===== src/rtl/mag_cmp_bist.sv =====
// Exhaustive BIST sequencer for a 3-bit magnitude comparator: sweeps all 64 {a,b} pairs and counts bad responses.
// Define MAG_BIST_STOP_EN to end the sweep at the first mismatching vector.
module mag_cmp_bist #(
    parameter int LAT = 1
) (
    input  logic       clk,
    input  logic       rst,
    input  logic       start,
    output logic [2:0] a_out,
    output logic [2:0] b_out,
    input  logic       ya_in,
    input  logic       yb_in,
    input  logic       ye_in,
    output logic       busy,
    output logic       done,
    output logic       pass,
    output logic [6:0] err_cnt,
    output logic [5:0] first_fail
);

    localparam logic [2:0] S_IDLE  = 3'd0;
    localparam logic [2:0] S_DRIVE = 3'd1;
    localparam logic [2:0] S_WAIT  = 3'd2;
    localparam logic [2:0] S_CHECK = 3'd3;
    localparam logic [2:0] S_DONE  = 3'd4;

`ifdef MAG_BIST_STOP_EN
    localparam bit STOP_ON_FAIL = 1'b1;
`else
    localparam bit STOP_ON_FAIL = 1'b0;
`endif

    logic [2:0] state_reg, state_next;
    logic [5:0] idx_reg, idx_next;
    logic [5:0] vec_reg, vec_next;
    logic [1:0] wait_reg, wait_next;
    logic [6:0] err_reg, err_next;
    logic [5:0] ff_reg, ff_next;
    logic [2:0] exp_resp;
    logic       mismatch;

    // vec_reg is loaded on entry to DRIVE so the operands hold steady through CHECK
    always_comb begin
        exp_resp = {vec_reg[5:3] > vec_reg[2:0],
                    vec_reg[5:3] < vec_reg[2:0],
                    vec_reg[5:3] == vec_reg[2:0]};
        mismatch = ({ya_in, yb_in, ye_in} != exp_resp);
    end

    always_comb begin
        state_next = state_reg;
        idx_next   = idx_reg;
        vec_next   = vec_reg;
        wait_next  = wait_reg;
        err_next   = err_reg;
        ff_next    = ff_reg;
        case (state_reg)
            S_IDLE, S_DONE: begin
                if (start) begin
                    idx_next   = 6'd0;
                    vec_next   = 6'd0;
                    err_next   = 7'd0;
                    ff_next    = 6'd0;
                    state_next = S_DRIVE;
                end
            end
            S_DRIVE: begin
                wait_next  = 2'd0;
                state_next = (LAT == 1) ? S_CHECK : S_WAIT;
            end
            S_WAIT: begin
                if (int'(wait_reg) >= LAT - 2) begin
                    state_next = S_CHECK;
                end else begin
                    wait_next = wait_reg + 2'd1;
                end
            end
            S_CHECK: begin
                if (mismatch) begin
                    err_next = err_reg + 7'd1;
                    if (err_reg == 7'd0) begin
                        ff_next = idx_reg;
                    end
                end
                if (idx_reg == 6'd63 || (STOP_ON_FAIL && mismatch)) begin
                    state_next = S_DONE;
                end else begin
                    idx_next   = idx_reg + 6'd1;
                    vec_next   = idx_reg + 6'd1;
                    state_next = S_DRIVE;
                end
            end
            default: state_next = S_IDLE;
        endcase
    end

    always_ff @(posedge clk) begin
        if (rst) begin
            state_reg <= S_IDLE;
            idx_reg   <= 6'd0;
            vec_reg   <= 6'd0;
            wait_reg  <= 2'd0;
            err_reg   <= 7'd0;
            ff_reg    <= 6'd0;
        end else begin
            state_reg <= state_next;
            idx_reg   <= idx_next;
            vec_reg   <= vec_next;
            wait_reg  <= wait_next;
            err_reg   <= err_next;
            ff_reg    <= ff_next;
        end
    end

    assign a_out      = vec_reg[5:3];
    assign b_out      = vec_reg[2:0];
    assign busy       = (state_reg == S_DRIVE) || (state_reg == S_WAIT) || (state_reg == S_CHECK);
    assign done       = (state_reg == S_DONE);
    assign pass       = done && (err_reg == 7'd0);
    assign err_cnt    = err_reg;
    assign first_fail = ff_reg;

endmodule


===== config.mk =====
export PLATFORM = asap7
export DESIGN_NAME = mag_cmp_bist
export DESIGN_NICKNAME = d
export VERILOG_FILES = /design/src/rtl/mag_cmp_bist.sv
export SDC_FILE = /design/constraint.sdc
export NUM_CORES = 1
export LEC_CHECK = 0
export BUFFER_PORTS_ARGS = -buffer_cell BUFx2_ASAP7_75t_R
export CAP_MARGIN = 20
export CORE_MARGIN = 3
export CORE_UTILIZATION = 45
export CORNER = WC
export DETAILED_ROUTE_END_ITERATION = 16
export GPL_ROUTABILITY_DRIVEN = 1
export PLACE_DENSITY = 0.67
export SKIP_CTS_REPAIR_TIMING = 1
export SLEW_MARGIN = 15
export SYNTH_ARGS = -nofsm -noshare
export SYNTH_HDL_FRONTEND = slang
export SYNTH_SLANG_ARGS = --single-unit

===== constraint.sdc =====
# times in ps, capacitances in fF
create_clock -name clk -period 538 [get_ports clk]
set_input_delay 107.6 -clock clk [delete_from_list [all_inputs] [get_ports clk]]
set_output_delay 107.6 -clock clk [all_outputs]
set_load 5 [all_outputs]

==> results of run 1 <==
metrics by stage:
stage	setup WS, ps	total power (W)	cell area (sq um)	cells	utilization [%]
floorplan	52.3	0.0000973	22.2	187	-
global placement	39.4	0.000103	25.2	262	53.5
detailed placement	30.4	0.000103	25.2	262	53.5
CTS	22.3	0.000118	25.4	265	54.0
global route	9.35	0.000122	25.4	265	54.0
finish	18.7	0.000118	25.4	265	54.0
area by class of cell:
type | count | area [sq um]
fillers | 266 | 21.6
flip-flops and latches | 22 | 6.42
multi-input cells | 128 | 13.5
repair buffers | 35 | 2.55
clock buffers | 3 | 0.219
well taps | 50 | 1.46
inverters | 27 | 1.21
placed cells by master (no fill, tap or decap), types with 2 or more instances in the layout:
| master | instances |
|---|---|
| NOR3x1 | 2 |
| DFFHQNx1 | 22 |
| OA211x2 | 2 |
| INVx1 | 25 |
| XNOR2x2 | 2 |
| AND4x1 | 4 |
| BUFx2 | 38 |
| XOR2x2 | 4 |
| OR4x1 | 9 |
| OR2x2 | 10 |
| OA21x2 | 9 |
| AND2x2 | 7 |
| AO21x1 | 12 |
| OAI21x1 | 7 |
| OR3x1 | 16 |
| NOR2x1 | 10 |
| OR5x1 | 6 |
| AND3x1 | 4 |
| AOI21x1 | 10 |
| NAND2x1 | 6 |
| INVx2 | 2 |
power groups by stage:
stage / registers [W] / logic [W] / clock network [W]
2_1_floorplan: 0.0000482 / 0.0000491 / 0
3_3_place_gp: 0.0000491 / 0.0000538 / 0
3_5_place_dp: 0.0000493 / 0.0000540 / 0
4_1_cts: 0.0000476 / 0.0000544 / 0.0000163
5_1_grt: 0.0000480 / 0.0000565 / 0.0000176
6_report: 0.0000476 / 0.0000540 / 0.0000160
kinds of logic after synthesis:
| group | share of synthesized area, % |
|---|---|
| buffers and inverters | 10.1 |
| flip-flops | 28.9 |
| XOR/XNOR | 4.34 |
| AO/OA/AOI/OAI | 23.4 |
| AND/OR/NAND/NOR | 33.3 |
per-layer routing:
metal	vias up	track usage [%]	share of wire [%]
M1	704	-	-
M5	0	0.896	3.2
M6	0	0	0
M7	-	0	0
M2	925	7.47	39
M4	20	1.33	7.8
M3	80	7.45	50
worst max-delay path, cell delays in order, from the launching register on:
cell and delay [ps]:
DFFHQNx1 120, XOR2x2 58, OR3x1 50, OR4x1 59
OA31x2 62, AOI21x1 60, NOR3x2 58, OAI21x1 28
worst min-delay path by stage:
stage                     slack [ps]            end  cells after the start     startpoint
after floorplan                   98  first_fail[0]                      2  first_fail[0]
after global placement           100  first_fail[5]                      2  first_fail[5]
after detailed placement         100  first_fail[5]                      2  first_fail[5]
after CTS                         65   state_reg[2]                      3          start
after global routing              64   state_reg[2]                      3          start
final                             65   state_reg[2]                      3          start
==> key figures, run 1 <==
Die
  • Core ar.: 47.0 sq um
  • Starting Density: 47.2%
  • Ports: 28
  • Die ar.: 170 sq um
  • Row count: 25
  • Width of the chip: 13.0 um
  • Die Y: 13.0 um

Critical path
  • Kind of critical path: reg2reg
  • R2R cell count: 7
  • Critical Path End Type: flop
  • R2R Path Start: vec_reg[4]
  • FF-to-FF End: first_fail[4]
  • Critical Path End: first_fail[4]
  • CP startpoint: vec_reg[4]
  • FF-to-FF setup slack: 19 ps
  • Critical Path Source Type: flop
  • WP data arrival: 570 ps
  • Worst path required time: 589 ps
  • CP Max Fanout: 8

Clock tree
  • Latest clock arrival within the worst-skew pair: 71 ps
  • Number of clock sinks: 22
  • TritonCTS Buffers: 3
  • Clk buf depth: 2
  • Clk pin slew, worst setup/hold paths: 58 ps
  • H-tree levels: 1
  • CTS tree: built
  • CTS root buf: BUFx2

Synth
  • Syn Area/Cell: 0.119 sq um
  • Synth top area cells: DFFHQNx1 29%, OR3x1 6.3%, AOI21x1 5.3%, INVx1 4.9%, AO21x1 4.7%
  • Ys flop type: DFFHQNx1
  • Synth area leader: DFFHQNx1
  • Seq cells post-synth: 22
  • Async SR Flop Fraction: 0%
  • Post-synthesis sequential area ratio: 28.9%
  • Synth unique cells: 30
  • Post-synth top area share: 28.9%
  • Synth Warn #: 1
  • Post-Syn Instances: 187
  • Post-synth top cells: 25 x INVx1, 22 x DFFHQNx1, 16 x OR3x1
  • Cell Area, Synth: 22.2 sq um
  • Top-count cell post-synth: INVx1
  • Post-Syn Nets: 193

Timing
  • Worst Skew: 6.07 ps
  • Fin crit share: 96.5%
  • Slew HR: 65.9%
  • Setup TNS Final: 0 ps
  • Hold Slack: 65.0 ps
  • Endpoints failing setup: 0
  • RSZ-0062 raised after global routing: false
  • Final hold vios: 0
  • F_max: 1930 MHz
  • Max-slew violation count: 0
  • Fin crit period: 519 ps
  • Worst-Margin Slew: 109 ps

Detailed routing
  • # DRC: 0
  • Routed WL per cell: 1.89 um
  • Post-Route WL: 502 um
  • Via density: 6.52
  • Drt first pass iters: 2
  • M2 WL: 194 um
  • Post-route ant nets: 0
  • M3 routed WL: 252 um
  • Vias: 1729
  • 1st-iter DRT viols: 50
  • Detail Route M4 WL: 39 um

Status
  • Status: finished, final reports clean

Min path
  • Min-delay worst type: in2reg

GRT
  • Vias in the first global route: 1641
  • First-pass GRT wire length: 784 um
  • Largest net degree at the start of global routing: 15
  • Total track usage: 3.57%
  • GRT overflow: 0

Power and ir drop
  • Peak supply drop: 0.00109 V
  • Leak: 346 nW
  • Switching share of power: 40.4%
  • Register share of total power: 40.5%
  • Clock power share: 13.6%
  • NetSw: 0.0000475 W
  • Power Internal: 0.0000698 W
  • Comb pwr share: 45.9%
  • Pwr Density: 4630 mW/mm^2

Place
  • DP Wirelength: 401 um
  • IO buf count: 27
  • GPL Wtd Cong: 0.517

Run
  • Number of max-cap violations: 0

Final layout
  • Largest register FFs: 7
  • Share of cells above drive strength 1: 35.8%
  • Nets: 223
  • # diodes: 0
  • Area Growth Syn to Fin: 14.5%
(Power assumes the default switching activity.)
==> run 2: changes to the inputs <==
==> constraint.sdc (replaced) <==
# times in ps, capacitances in fF
create_clock -name clk -period 662 [get_ports clk]
set_input_delay 132.4 -clock clk [delete_from_list [all_inputs] [get_ports clk]]
set_output_delay 132.4 -clock clk [all_outputs]
set_load 5 [all_outputs]
==> key figures, run 2 (synthesized netlist as in run 1, its figures left out) <==
Status
  • Status: finished, final reports clean

Detailed routing
  • Post-Route WL: 469 um
  • Drt first pass iters: 2
  • Vias: 1662
  • # DRC: 0
  • Routed WL per cell: 1.82 um
  • 1st-iter DRT viols: 44
  • Post-route ant nets: 0
  • Via density: 6.44

Final layout
  • Core Util, Final: 53.0%
  • Largest register FFs: 7
  • Share of cells above drive strength 1: 33.7%
  • Commonest non-fill, non-tap cell in the layout: BUFx2
  • Area Growth Syn to Fin: 12.4%
  • Commonest cells after routing, fill and taps aside: 30 x BUFx2, 25 x INVx1, 22 x DFFHQNx1
  • Design area: 24.9 sq um
  • # diodes: 0
  • Nets: 215

Critical path
  • Critical Path End Type: flop
  • Largest stage delay on the critical path: 136 ps
  • Worst path slowest cell: DFFHQNx1
  • Worst path cell trace: XOR2x2 > OR3x1 > OR4x1 > OA31x2 > AOI21x1 > NOR3x2 > OAI21x1
  • WP data arrival: 597 ps
  • Kind of critical path: reg2reg
  • Worst path required time: 720 ps
  • CP Max Fanout: 9
  • Critical Path Source Type: flop

GRT
  • Largest net degree at the start of global routing: 26
  • Vias in the first global route: 1532
  • First-pass GRT wire length: 738 um
  • Total track usage: 3.35%
  • GRT overflow: 0

Place
  • Placed instance area: 24.6 sq um
  • DP Wirelength: 374 um
  • IO buf count: 27
  • GPL Wtd Cong: 0.496

Timing
  • F_max: 1850 MHz
  • Setup TNS Final: 0 ps
  • Fin crit share: 81.5%
  • Final hold vios: 0
  • Slew HR: 53.0%
  • Fin crit period: 539 ps
  • Max-slew violation count: 0
  • Worst Skew: 6.30 ps
  • Worst-Margin Slew: 150 ps
  • Endpoints failing setup: 0
  • RSZ-0062 raised after global routing: false

Die
  • Core ar.: 47.0 sq um
  • Starting Density: 47.2%
  • Row count: 25
  • Ports: 28
  • Width of the chip: 13.0 um
  • Die Y: 13.0 um
  • Die ar.: 170 sq um

Clock tree
  • Clk pin slew, worst setup/hold paths: 63 ps
  • CTS tree: built
  • Number of clock sinks: 22
  • Latest clock arrival within the worst-skew pair: 73 ps
  • H-tree levels: 1
  • Clk buf depth: 2
  • CTS root buf: BUFx2
  • TritonCTS Buffers: 3

Run
  • Number of max-cap violations: 0

Power and ir drop
  • Leak: 337 nW
  • Peak supply drop: 0.00109 V
  • Pwr Density: 3910 mW/mm^2

Min path
  • Min-delay worst type: in2reg
run 2: cell types whose count changed in the layout (fill, tap and decap cells not counted):
cell / change
BUFx4f: +1
BUFx2: -8
run 2: where the power goes:
| group | internal (W) | switching [W] |
|---|---|---|
| Combinational | 0.0000175 | 0.0000247 |
| Clock | 0.00000580 | 0.0000100 |
| Sequential | 0.0000349 | 0.00000414 |
run 2: path summary, 6_finish.rpt:
| path | from | to | slack (ps) | depth (start not counted) |
|---|---|---|---|---|
| worst max-delay path | vec_reg[1] | first_fail[5] | 123 | 7 |
| worst max register to register | vec_reg[1] | first_fail[5] | 123 | 7 |
| worst min-delay path | start | state_reg[2] | 86 | 3 |
| worst min register to register | first_fail[4] | first_fail[4] | 100 | 2 |
run 2: final cells by class:
| type | instances | area [sq um] |
|---|---|---|
| Sequential cell | 22 | 6.42 |
| Clock buffer | 4 | 0.335 |
| Inverter | 27 | 1.21 |
| Tap cell | 50 | 1.46 |
| Multi-Input combinational cell | 128 | 13.5 |
| Fill cell | 275 | 22.1 |
| Timing Repair Buffer | 27 | 1.97 |
run 2: metal layers:
| metal | track usage [%] | vias to the layer above | routed length [um] | part of all wire [%] |
|---|---|---|---|---|
| M1 | - | 690 | - | - |
| M2 | 6.97 | 870 | 178 | 38 |
| M3 | 6.73 | 79 | 229 | 49 |
| M4 | 1.57 | 23 | 43 | 9.2 |
| M5 | 0.896 | 0 | 17 | 3.6 |
| M6 | 0 | 0 | 0 | 0 |
| M7 | 0 | - | 0 | 0 |
run 2: critical path: cells and delay by family (launching register included):
kind,cells,cell delay [ps]
xor gates and xnor gates,1,67
DFF,1,136
AOI/OAI and AO/OA,3,149
and+or+nand+nor,3,170
run 2: per-stage QoR:
stage	setup slack [ps]	instances	hold WS [ps]	power (W)
after floorplan	176	187	98.1	0.0000791
after global placement	136	254	100	0.0000828
after detailed placement	129	254	101	0.0000832
after CTS	121	258	85.6	0.0000977
after global routing	103	258	84.7	0.000101
final	123	258	86.1	0.0000974
==> run 3: changes to the inputs <==
==> constraint.sdc (replaced) <==
# times in ps, capacitances in fF
create_clock -name clk -period 520 [get_ports clk]
set_input_delay 104 -clock clk [delete_from_list [all_inputs] [get_ports clk]]
set_output_delay 104 -clock clk [all_outputs]
set_load 5 [all_outputs]
==> key figures, run 3 (synthesized netlist as in run 1, its figures left out) <==
Status
  • Status: finished, final reports clean

Final layout
  • Commonest cells after routing, fill and taps aside: 40 x BUFx2, 25 x INVx1, 22 x DFFHQNx1
  • Share of cells above drive strength 1: 36.7%
  • Commonest non-fill, non-tap cell in the layout: BUFx2
  • # diodes: 0
  • Nets: 225
  • Largest register FFs: 7
  • Area Growth Syn to Fin: 15.5%
  • Core Util, Final: 54.4%
  • Design area: 25.6 sq um

Timing
  • Hold Slack: 56.4 ps
  • Endpoints failing setup: 0
  • RSZ-0062 raised after global routing: false
  • Slew HR: 65.7%
  • Fin crit period: 506 ps
  • Fin crit share: 97.3%
  • Worst Skew: 7.65 ps
  • F_max: 1980 MHz
  • Setup TNS Final: 0 ps
  • Final hold vios: 0
  • Max-slew violation count: 0
  • Worst-Margin Slew: 110 ps

GRT
  • Largest net degree at the start of global routing: 18
  • First-pass GRT wire length: 783 um
  • GRT overflow: 0
  • Vias in the first global route: 1615
  • Total track usage: 3.55%

Detailed routing
  • Via density: 6.55
  • 1st-iter DRT viols: 57
  • Vias: 1755
  • Drt first pass iters: 2
  • # DRC: 0
  • Post-Route WL: 497 um
  • Routed WL per cell: 1.85 um
  • Post-route ant nets: 0

Clock tree
  • H-tree levels: 1
  • TritonCTS Buffers: 3
  • Clk pin slew, worst setup/hold paths: 65 ps
  • CTS tree: built
  • CTS root buf: BUFx2
  • Number of clock sinks: 22
  • Clk buf depth: 2
  • Latest clock arrival within the worst-skew pair: 73 ps

Place
  • GPL Wtd Cong: 0.503
  • DP Wirelength: 397 um
  • Placed instance area: 25.3 sq um
  • IO buf count: 27

Die
  • Die Y: 13.0 um
  • Starting Density: 47.2%
  • Ports: 28
  • Row count: 25
  • Die ar.: 170 sq um
  • Core ar.: 47.0 sq um
  • Width of the chip: 13.0 um

Power and ir drop
  • Leak: 350 nW
  • Power Total: 0.000124 W
  • Peak supply drop: 0.00121 V
  • Pwr Density: 4830 mW/mm^2

Critical path
  • Worst path required time: 574 ps
  • Critical Path End Type: flop
  • WP data arrival: 560 ps
  • Kind of critical path: reg2reg
  • Critical Path Source Type: flop
  • CP Max Fanout: 7

Run
  • Number of max-cap violations: 0

Min path
  • Min-delay worst type: in2reg
## run 3: cell count changes in the layout (fill, tap and decap cells not counted), sizes merged
cell and delta:
INV +1, BUF +9
## run 3: final cells by class
type / instances / area (sq um)
Clock buffer: 3 / 0.219
Clock inverter: 1 / 0.0729
Fill cell: 286 / 21.4
Inverter: 27 / 1.21
Multi-Input combinational cell: 128 / 13.5
Sequential cell: 22 / 6.42
Tap cell: 50 / 1.46
Timing Repair Buffer: 37 / 2.70
## run 3: worst paths after layout
path	endpoint	startpoint	slack, ps	cells after the start
setup / recovery	err_cnt[3]	vec_reg[4]	14	8
hold / removal	state_reg[2]	start	56	3
setup reg to reg	err_cnt[3]	vec_reg[4]	14	8
hold reg to reg	first_fail[4]	first_fail[4]	99	2
## run 3: critical path, stage by stage, from the launching register on
cell	delay [ps]
DFFHQNx1	121
XOR2x2	58
OR3x1	51
OR4x1	60
OA31x2	48
BUFx2	44
OR3x1	51
NAND2x1	20
OA21x2	31
## run 3: layer usage
metal / share of wire [%] / track usage (%) / routed length (um)
M2: 38 / 7.52 / 190
M3: 49 / 7.12 / 242
M4: 9.1 / 1.45 / 45
M5: 3.8 / 1.02 / 19
M6: 0 / 0 / 0
M7: 0 / 0 / 0
## run 3: report_power, final
| group | internal [W] | switching [W] |
|---|---|---|
| clock network | 0.00000538 | 0.0000129 |
| logic | 0.0000233 | 0.0000327 |
| registers | 0.0000444 | 0.00000476 |
## run 3: stage by stage
step                std cells  worst slack, ps
detailed placement        264             29.4
global placement          264             37.5
finish                    268             14.0
global route              268             1.83
CTS                       268             17.7
floorplan                 187             34.3
